$ cat src/rtl/stk_cmd_rsp.sv
// Stack command responder: per-engine pointer stacks driven by
// PUSH/POP/NOP commands, one registered response per accepted command.
package cfg_pkg;
   localparam int ENGS_N = 4;
endpackage

package stk_pkg;
   localparam int OPCODE_W = 2;
   localparam int STATUS_W = 2;
   localparam int ENGID_W  = 3;
   localparam int BANK_W   = 4;
   localparam int LINE_W   = 8;
   localparam int PTR_W    = BANK_W + LINE_W;

   typedef enum logic [OPCODE_W-1:0] {
      NOP  = 2'd0,
      PUSH = 2'd1,
      POP  = 2'd2,
      INV  = 2'd3
   } opcode_t;

   typedef enum logic [STATUS_W-1:0] {
      OKAY      = 2'b00,
      UNDERFLOW = 2'b01,
      OVERFLOW  = 2'b10,
      INVALID   = 2'b11
   } response_t;

   typedef logic [ENGID_W-1:0] engid_t;

   typedef struct packed {
      logic [BANK_W-1:0] bank;
      logic [LINE_W-1:0] line;
   } ptr_t;
endpackage

module stk_cmd_rsp
   import stk_pkg::*;
#(
   parameter int ENGS_N  = cfg_pkg::ENGS_N,
   parameter int DEPTH_N = 16
) (
   input  logic                clk,
   input  logic                arst_n,
   input  logic                cmd_vld,
   input  logic [OPCODE_W-1:0] cmd_opcode,
   input  logic [ENGID_W-1:0]  cmd_engid,
   input  logic [PTR_W-1:0]    cmd_ptr,
   output logic                cmd_rdy,
   output logic                rsp_vld,
   input  logic                rsp_rdy,
   output logic [STATUS_W-1:0] rsp_status,
   output logic [ENGID_W-1:0]  rsp_engid,
   output logic [OPCODE_W-1:0] rsp_opcode,
   output logic [PTR_W-1:0]    rsp_ptr,
   output logic [ENGS_N-1:0]   empty_o,
   output logic [ENGS_N-1:0]   full_o
);
   localparam int AW = $clog2(DEPTH_N);
   localparam int CW = AW + 1;
   localparam int SW = (ENGS_N > 1) ? $clog2(ENGS_N) : 1;
   localparam logic [CW-1:0] FULL = CW'(DEPTH_N);

   logic [CW-1:0] cnt [ENGS_N];
   ptr_t          mem [ENGS_N][DEPTH_N];

   logic          acc;
   logic          inv;
   logic          do_push;
   logic          do_pop;
   logic [SW-1:0] sel;
   logic [CW-1:0] cur;
   response_t     st;
   ptr_t          pop_ptr;

   assign cmd_rdy = !rsp_vld || rsp_rdy;
   assign acc     = cmd_vld && cmd_rdy;

   always_comb begin
      sel     = cmd_engid[SW-1:0];
      cur     = cnt[sel];
      pop_ptr = mem[sel][AW'(cur - 1'b1)];
      inv     = (int'(cmd_engid) >= ENGS_N) || (cmd_opcode == INV);
      do_push = 1'b0;
      do_pop  = 1'b0;
      st      = OKAY;
      unique case (1'b1)
         inv: st = INVALID;
         !inv && cmd_opcode == PUSH: begin
            if (cur == FULL) st = OVERFLOW;
            else do_push = 1'b1;
         end
         !inv && cmd_opcode == POP: begin
            if (cur == '0) st = UNDERFLOW;
            else do_pop = 1'b1;
         end
         default: st = OKAY;
      endcase
   end

   // Stack storage is deliberately left unreset; cnt alone defines validity.
   always_ff @(posedge clk) begin
      if (acc && do_push) mem[sel][cur[AW-1:0]] <= cmd_ptr;
   end

   always_ff @(posedge clk or negedge arst_n) begin
      if (!arst_n) begin
         for (int e = 0; e < ENGS_N; e++) cnt[e] <= '0;
      end else if (acc) begin
         if (do_push) cnt[sel] <= cur + 1'b1;
         else if (do_pop) cnt[sel] <= cur - 1'b1;
      end
   end

   always_ff @(posedge clk or negedge arst_n) begin
      if (!arst_n) begin
         rsp_vld    <= 1'b0;
         rsp_status <= OKAY;
         rsp_engid  <= '0;
         rsp_opcode <= NOP;
         rsp_ptr    <= '0;
      end else if (acc) begin
         rsp_vld    <= 1'b1;
         rsp_status <= st;
         rsp_engid  <= cmd_engid;
         rsp_opcode <= cmd_opcode;
         rsp_ptr    <= do_pop ? pop_ptr : '0;
      end else if (rsp_rdy) begin
         rsp_vld    <= 1'b0;
      end
   end

   for (genvar e = 0; e < ENGS_N; e++) begin : g_flag
      assign empty_o[e] = (cnt[e] == '0);
      assign full_o[e]  = (cnt[e] == FULL);
   end
endmodule

$ cat config.mk
export PLATFORM = ihp-sg13g2
export DESIGN_NAME = stk_cmd_rsp
export DESIGN_NICKNAME = d
export VERILOG_FILES = /design/src/rtl/stk_cmd_rsp.sv
export SDC_FILE = /design/constraint.sdc
export NUM_CORES = 1
export LEC_CHECK = 0
export ABC_AREA = 1
export BUFFER_PORTS_ARGS = -buffer_cell sg13g2_buf_2
export CORE_MARGIN = 24
export CORE_UTILIZATION = 60
export DETAILED_ROUTE_END_ITERATION = 6
export GPL_TIMING_DRIVEN = 0
export PLACE_DENSITY = 0.85
export SYNTH_ARGS = -nofsm -noshare
export SYNTH_HDL_FRONTEND = slang
export SYNTH_SLANG_ARGS = --single-unit
$ cat constraint.sdc
create_clock -name clk -period 2.5 [get_ports clk]
set_clock_uncertainty 0.05 [all_clocks]
set_input_delay 0.625 -clock clk [delete_from_list [all_inputs] [get_ports clk]]
set_output_delay 0.625 -clock clk [all_outputs]
set_load 0.1 [all_outputs]
* Word-level counts from Yosys, hierarchy flattened
Memories as Yosys holds them, arrays and structs flattened.
Cells that the tools add are included.
** Word-level totals
- Memories :: 1
- Output and inout port bits :: 29
- Bits in writable memories :: 768
- Input port bits :: 21
- Word-level logic and storage cells :: 73
- Register bits after elaboration :: 40
** Operators by class
- Magnitude comparators :: 6
- Eq/ne operators :: 8
- Bitwise logic cells :: 3
- Add/subtract/negate cells :: 2
- Reduce and logical (&&, ||, !) cells :: 18
- Mux-type cells :: 26
** Memories
- mem :: words 4, bits a word 192, rd ports 1, clocked after Yosys merged registers in 0, wr ports 1, line 65 : ptr_t mem [ENGS_N][DEPTH_N];
** Operators by type and width (number)
- two-way mux 192 bit :: 1
- binary-select mux 12 bit (select 4 bit) :: 1
- demux 12 bit (select 4 bit) :: 1
- two-way mux 12 bit :: 4
- bitwise mux 20 bit :: 2
- two-way mux 20 bit :: 2
- == test 5 bit, second input constant :: 5
- logical NOT 5 bit :: 5
- two-way mux 5 bit :: 3
- binary-select mux 5 bit (select 2 bit) :: 1
- demux 5 bit (select 2 bit) :: 1
- greater-or-equal comparator 5 bit, second input constant :: 2
- inverter 4 -> 5 bit :: 2
- two-way mux 1 bit :: 8
- greater-or-equal comparator 3 bit, second input constant :: 2
- logical AND 1 bit :: 6
- one-hot mux 2 bit (3 select lines) :: 1
- adder 5 x 1 -> 5 bit, second input constant :: 1
- < comparator 5 x 1 -> 1 bit, second input constant :: 1
- subtractor 5 x 1 -> 5 bit, second input constant :: 1
- == test 2 bit, second input constant :: 2
- nonzero test 2 bit :: 2
- < comparator 3 x 1 -> 1 bit, second input constant :: 1
- inverter 2 -> 3 bit :: 1
- 5 further kinds :: 7

* Logic depth before layout (Yosys ltp)
Gate-level depths: netlist of the first run.
- Word-level depth :: 10
- Gate-level depth with buffers :: 20
- Depth with buffers taken out :: 15

* Worst setup path after synthesis of the first run
No wires, ideal clock.
- Kind :: in2reg
- Start :: input rsp_rdy
- End :: memory mem[1][135] in the netlist's numbering
- Required time :: 2.332 ns
- Path slack :: 0.314 ns
- Arrival :: 2.018 ns
- Library setup time :: 0.118 ns
- Stages on the path :: 13
- Path buffers :: 6
- Path through :: nand2b_1 -> nand2_1 -> buf_1 -> inv_1 -> nand3_1 -> buf_8 -> buf_16 -> nor3_2 -> buf_8 -> buf_16 -> buf_8 -> nand3_1 -> nand2_1
** Between the ends
- Longest elaborated chain between the ends :: 5
** Ends and longest elaborated chain
- start: declaration :: line 51 : input logic rsp_rdy,
- logical OR 1 bit :: line 76 : assign cmd_rdy = !rsp_vld || rsp_rdy;
- logical AND 1 bit :: line 77 : assign acc = cmd_vld && cmd_rdy;
- logical AND 1 bit :: line 103 : if (acc && do_push) mem[sel][cur[AW-1:0]] <= cmd_ptr;
- two-way mux 1 bit :: line 103
- two-way mux 192 bit (not written as such) :: line 103
- end: declaration :: line 65
Every way passes these cells.

* Worst setup path in the final report of the first run
- Start :: input cmd_engid[1]
- End :: register rsp_ptr[6]
** Between the ends
- Longest elaborated chain between the ends :: 10
- Elaborated cells on any way between the ends :: 18
- Classes of those cells :: add/sub (1); order compare (1); mux (9); bitwise (2); reduce/logical (4); memory (1)
** Ends and longest elaborated chain
- start: declaration :: line 47 : input logic [ENGID_W-1:0] cmd_engid,
- inverter 2 -> 3 bit (not written as such) :: line 81 : cur = cnt[sel];
- binary-select mux 5 bit (select 2 bit) :: line 81
- two-way mux 5 bit (not written as such) (2 in a row) :: line 81
- subtractor 5 x 1 -> 5 bit
- inverter 4 -> 5 bit (not written as such) :: line 82 : pop_ptr = mem[sel][AW'(cur - 1'b1)];
- binary-select mux 12 bit (select 4 bit) :: line 82
- two-way mux 12 bit (not written as such) (2 in a row) :: line 82
- two-way mux 12 bit * :: line 127 : rsp_ptr <= do_pop ? pop_ptr : '0;
- end signal: assignment :: line 127
- end: declaration :: line 55 : output logic [PTR_W-1:0] rsp_ptr,
Mark *: on every way between the ends. The rest lies on a longest branch, timed or not. The select of a mux whose other input is x is not followed.
A chain may end at the register's enable or synchronous reset.

==> flow_summary_export.csv, run 1 <==
group,metric,value,unit
sta,drv_fanout,2,
sta,drv_slew,0,
synthesis,synth.distinct_cells,27,
final_layout,n_fill_cell,5509,
synthesis,yosys-top-cells-area,"dfrbpq_1, nand2_1, nand3_1",
setup_path,crit_required,2690,ps
clock_tree,root_buffer,"buf_16",
final_layout,final_util,0.7387,
setup_path,crit_fanout,8,
route,dr.pass1.iters,6,
clock_tree,worstSkewPairLatency,370,ps
run_status,failed_checks,"fanout limit, setup timing",
sta,hold_viol,0,
place,portBuffers,35,
synthesis,ys_warn_count,1,
route,drc,0,
final_layout,final_common_cell,"nand2_1",
die,initial_utilization,0.6081,
grt,grt_pass1_wl,377.4,mm
sta,fin_crit,2682,ps
route,routed_wl,282.5,mm
sta,fin_ws,-182.5,ps
die,taps,0,
setup_path,r2r_slack,100,ps
die,die-height,408.1,um
final_layout,syn_to_final_growth,21.47,%
hold_path,min_path_type,"register to register",
sta,final.setup.tns,-3389,ps
route,ant_nets,0,
grt,grt_remaining_overflow,0,
die,rows,94,
route,vias,45130,
setup_path,critical_path_class,"primary input to register",
clock_tree,clock_path_buffers,3,
clock_tree,numCtsBuffers,118,
clock_tree,path_clk_slew,20,ps
run,maxCapViolCount,0,
final_layout,drive_gt1_frac,0.1190,
final_layout,final_cell_mix,"nand2_1, dfrbpq_1, nand3_1",
die,core_area,127900,um^2
synthesis,synth-seq-cells,808,
grt,grt_use_total,0.2143,
grt,grt_pass1_vias,40770,
grt,grt_max_degree,17,
synthesis,synth_seq_area_share,0.5089,
place,place.detailed.hpwl,218.2,mm
final_layout,multi_input_area,31480,um^2
setup_path,timing.critical_path.from,"cmd_engid[1]",
die,die_width,408.1,um
setup_path,reg2reg_from,"cnt[5]",
route,drtIter0Drc,6033,
clock_tree,cts.sinks,808,
setup_path,critPathArrivalTime,2880,ps
power_and_ir_drop,leakagePower,2755,nW
setup_path,cp-end-kind,"register",
sta,slew_headroom,0.7204,
clock_tree,h-tree-depth,4,
power_and_ir_drop,power_density,386.5,nW/um^2
run_status,status,"finished, violations left",
synthesis,syn_avg_cell_area,14.84,um^2
die,dieArea,166500,um^2
route,wire_per_inst,42.50,um
synthesis,mappedNetlistArea,77790,um^2
power_and_ir_drop,p_total,36.52,mW
synthesis,yosysTopAreaCellShare,0.5089,
final_layout,seq_area,39580,um^2
route,via_per_inst,6.790,
sta,clock.fmax,372.8,MHz
power_and_ir_drop,peakVddDrop,15.73,mV
final_layout,nNetsFinal,6658,
place,gp_congestion,0.6359,
synthesis,synth_top_area_cell,"dfrbpq_1",
sta,worst_slew_pin_slew,701.0,ps
synthesis,syn_inst,5242,
sta,period_share,1.073,
die,ios,50,
hold_path,hp-start,"mem[1][97]",
clock_tree,cts_hold_buffers,0,
grt,antenna_found_initial,0,
setup_path,critPathLaunchType,"primary input",
clock_tree,tritoncts,"done",
sta,setup_viol,123,
[kinds of logic (layout without fill, tap and decap cells)]
logic type                Yosys count  after routing  synth area share
xor gates and xnor gates            7              7          0.001306
AOI/OAI and AO/OA                 406            406           0.04993
and+or+nand+nor                  3413           3413            0.3525
buffers and inverters             607           1244           0.08724
other                               1            769        0.00009330
DFF                               808            808            0.5089
[per-stage QoR]
step	cells	area, um^2	hold WS, ps	setup slack [ps]
3_5_place_dp	6473	86790	225.9	-2013
2_1_floorplan	6009	83360	212.6	314.0
4_1_cts	6615	93790	233.7	0.3149
6_report	6647	94490	233.1	-182.5
3_3_place_gp	6044	83670	222.8	-678.9
5_1_grt	6646	94480	242.6	-33.72
[registers in the layout, summed over array words and instances, names as in the netlist]
register	count
mem	768
cnt	20
rsp_ptr	12
rsp_engid	3
rsp_opcode	2
rsp_status	2
rsp_vld	1
[timing repair]
action                     4_1_cts  5_1_grt
setup endpoints to repair      774      568
gates cloned                     0        0
gates resized for setup        304      119
pin swaps                       16       25
setup buffers                   13       31
[critical path: stages]
cell and delay [ps]:
buf_8 70, nand2_1 40, buf_2 130, buf_1 210, buf_4 240, buf_1 280
buf_2 270, nor2b_1 70, a21oi_1 80, nand2_1 90, nor2b_1 100, nor2_1 100
nand3_1 170, nand3_1 200, nand2_2 110, nand2_1 50, nand2_1 40
[worst paths after layout]
path | cells after the start | endpoint
hold / removal | 2 | mem[1][97]
min in group asynchronous | 2 | cnt[18]
max in group asynchronous | 4 | cnt[14]
setup reg to reg | 16 | rsp_ptr[6]
hold reg to reg | 2 | mem[1][97]
setup / recovery | 17 | rsp_ptr[6]
[area by class of cell]
class | instances | share of cell area
multi-input cells | 3826 | 0.3332
clock buffers | 129 | 0.06193
flip-flops and latches | 808 | 0.4189
plain buffers | 473 | 0.06607
inverters | 134 | 0.008065
tie cells | 768 | 0.05899
diodes | 1 | 0.00005761
repair buffers | 508 | 0.05281
[per-layer routing]
metal / routed length [um] / part of all wire / vias up / GRT usage
Metal3: 117500 / 0.42 / 4771 / 0.3314
Metal1: - / - / 19500 / -
Metal2: 96190 / 0.34 / 20080 / 0.4236
Metal5: 13460 / 0.048 / - / 0.02691
Metal4: 55330 / 0.20 / 782 / 0.08938
[power breakdown]
part / switching [mW] / internal, mW
Sequential: 0.372 / 18.8
Clock: 4.07 / 7.48
Combinational: 4.25 / 1.53
Total: 8.69 / 27.8
[synthesized netlist by cell type]
library cell	instances
nand2_2	94
tiehi	1
buf_16	8
and2_1	3
nor3_1	20
dfrbpq_1	808
buf_2	63
nor2_2	9
buf_4	46
o21ai_1	147
buf_1	243
xnor2_1	7
inv_4	1
inv_8	1
nand2b_2	1
nor3_2	15
nor2b_1	355
a21oi_1	146
nand2b_1	2
inv_1	128
nand4_1	6
inv_2	4
nand3_1	785
a22oi_1	113
nand2_1	1865
nor2_1	258
buf_8	113
No activity file was read; power rests on OpenSTA's default activity.
==> inputs of run 2 (changes only) <==
--- a/config.mk
+++ b/config.mk
@@ -8,10 +8,10 @@
 export ABC_AREA = 1
 export BUFFER_PORTS_ARGS = -buffer_cell sg13g2_buf_2
 export CORE_MARGIN = 24
-export CORE_UTILIZATION = 60
+export CORE_UTILIZATION = 45
 export DETAILED_ROUTE_END_ITERATION = 6
 export GPL_TIMING_DRIVEN = 0
-export PLACE_DENSITY = 0.85
+export PLACE_DENSITY = 0.67
 export SYNTH_ARGS = -nofsm -noshare
 export SYNTH_HDL_FRONTEND = slang
 export SYNTH_SLANG_ARGS = --single-unit
==> run 2 against run 1 <==
Effect of this change:
- the run still ends with fanout limit, setup timing unresolved
- maximum frequency up 2.1%
- flip-flop and latch count unchanged
- critical path depth up 2
- total power is 0.44% higher
- combinational power grew 0.9%
- final cell count fell by 0.45%
- first-iteration DRC count is 22% lower
- critical path type unchanged
- largest cell class unchanged
==> flow_summary_export.csv, run 2 (same netlist as run 1, synthesis figures left out) <==
group,metric,value,unit
sta,hold_ws,231.5,ps
place,pre_cts_ws,-2256,ps
power_and_ir_drop,p_sw,8.835,mW
die,dieArea,215100,um^2
clock_tree,numCtsBuffers,118,
clock_tree,tritoncts,"done",
setup_path,timing.critical_path.from,"cmd_engid[1]",
die,die-height,463.8,um
setup_path,critical_path_class,"primary input to register",
setup_path,critPathLaunchType,"primary input",
sta,setup_viol,47,
place,gp_congestion,0.5930,
setup_path,cp-end-kind,"register",
final_layout,nNetsFinal,6628,
setup_path,reg2reg_from,"cnt[6]",
power_and_ir_drop,netSwitchingFraction,0.2408,
power_and_ir_drop,seqPwrFrac,0.523,
power_and_ir_drop,intPower,27.84,mW
run_status,failed_checks,"fanout limit, setup timing",
final_layout,seq_area,39580,um^2
setup_path,crit_fanout,8,
setup_path,crit_required,2690,ps
setup_path,r2r_slack,120,ps
power_and_ir_drop,comb_power_share,0.159,
final_layout,final_common_cell,"nand2_1",
grt,grt_remaining_overflow,0,
power_and_ir_drop,p_total,36.68,mW
route,via_per_inst,6.564,
sta,fin_ws,-127.7,ps
route,drtIter0Drc,4729,
sta,period_share,1.051,
clock_tree,clock_path_buffers,3,
die,initial_utilization,0.4542,
grt,grt_pass1_wl,396.1,mm
die,core_area,171300,um^2
final_layout,largest_reg_flops,768,
place,place.detailed.hpwl,238.0,mm
sta,hold_viol,0,
clock_tree,worstSkewPairLatency,370,ps
grt,grt_use_total,0.1767,
sta,slew_headroom,0.6665,
grt,antenna_found_initial,3,
grt,grt_max_degree,17,
die,die_width,463.8,um
final_layout,drive_gt1_frac,0.1211,
power_and_ir_drop,power_density,388.2,nW/um^2
sta,clock.fmax,380.6,MHz
hold_path,min_path_type,"register to register",
sta,drv_slew,0,
clock_tree,cts_hold_buffers,0,
final_layout,n_fill_cell,9586,
die,taps,0,
power_and_ir_drop,clockPowerShare,0.318,
route,routed_wl,302.4,mm
run,maxCapViolCount,0,
clock_tree,root_buffer,"buf_16",
sta,fin_crit,2628,ps
route,drc,0,
final_layout,multi_input_area,31510,um^2
clock_tree,h-tree-depth,4,
power_and_ir_drop,leakagePower,5329,nW
clock_tree,path_clk_slew,30,ps
route,wire_per_inst,45.70,um
die,rows,109,
sta,worst_slew_pin_slew,836.3,ps
final_layout,syn_to_final_growth,21.48,%
hold_path,hp-start,"mem[1][94]",
sta,drv_fanout,1,
setup_path,critPathArrivalTime,2820,ps
route,vias,43430,
run_status,status,"finished, violations left",
place,portBuffers,35,
die,ios,50,
power_and_ir_drop,peakVddDrop,24.83,mV
route,dr.pass1.iters,5,
clock_tree,cts.sinks,808,
route,ant_nets,0,
grt,grt_pass1_vias,40170,
final_layout,final_cell_mix,"nand2_1, dfrbpq_1, nand3_1",
## run 2: changes by cell type in the layout (fill, tap and decap cells not counted), moves of 5 or more
cell and change:
buf_2 -18, buf_8 +6, buf_4 +13, nand2_2 +5
nor2b_2 +5, nor2b_1 -5, nand2_1 -5, buf_1 -32
## run 2: per-layer routing
layer | vias to the layer above | global-route usage | wire length, um | share of wire
Metal3 | 3285 | 0.2946 | 137000 | 0.45
Metal4 | 418 | 0.04265 | 41130 | 0.14
Metal2 | 20280 | 0.3596 | 114000 | 0.38
Metal1 | 19450 | - | - | -
Metal5 | - | 0.01759 | 10230 | 0.034
## run 2: path summary, 6_finish.rpt
kind / endpoint / cells after the start
worst min-delay path: mem[1][94] / 2
worst max-delay path: rsp_ptr[5] / 19
worst max register to register: rsp_ptr[5] / 16
max in group asynchronous: rsp_ptr[0] / 5
min in group asynchronous: rsp_vld / 2
worst min register to register: mem[1][94] / 2
## run 2: power by group through the flow
stage / logic, mW / registers [mW] / clock network (mW)
floorplan: 2.54 / 19.3 / 0
global placement: 4.64 / 19.3 / 0
detailed placement: 5.14 / 19.3 / 0
CTS: 5.39 / 19.2 / 11.5
global route: 5.93 / 19.2 / 11.9
finish: 5.83 / 19.2 / 11.7
## run 2: worst max-delay path, stage by stage
cell	delay [ps]
buf_8	70
buf_8	70
buf_8	80
nand3_1	100
nand2_1	70
nor2_1	50
buf_2	100
nand2_1	60
buf_4	130
buf_4	180
buf_1	240
buf_8	190
nor2b_1	110
nor2_1	160
nand3_1	200
nand2_1	70
nand2_1	140
nand3_1	110
nand2_1	60
## run 2: area by class of cell
cell class	count	share of cell area
antenna	1	0.00005760
buffer	473	0.06613
clock buffer	129	0.06192
inverter	134	0.008102
multi-input combinational	3826	0.3334
sequential	808	0.4189
tie	768	0.05898
timing repair buffer	478	0.05253
## run 2: what timing repair did
| item | CTS | global route |
|---|---|---|
| pin swaps | 12 | 29 |
| cloned | 0 | 0 |
| gates resized for setup | 338 | 126 |
| setup endpoints to repair | 786 | 530 |
| setup buffers | 6 | 9 |
## run 2: through the flow
stage,setup TNS [ps],area [um^2],utilization,std cells
final,-1177,94500,0.5518,6617
after detailed placement,-1206050,86780,0.5067,6472
after CTS,0,93840,0.5479,6607
after global placement,-233660,83670,0.4885,6044
after floorplan,0,83360,-,6009
after global routing,-26.35,94490,0.5517,6616
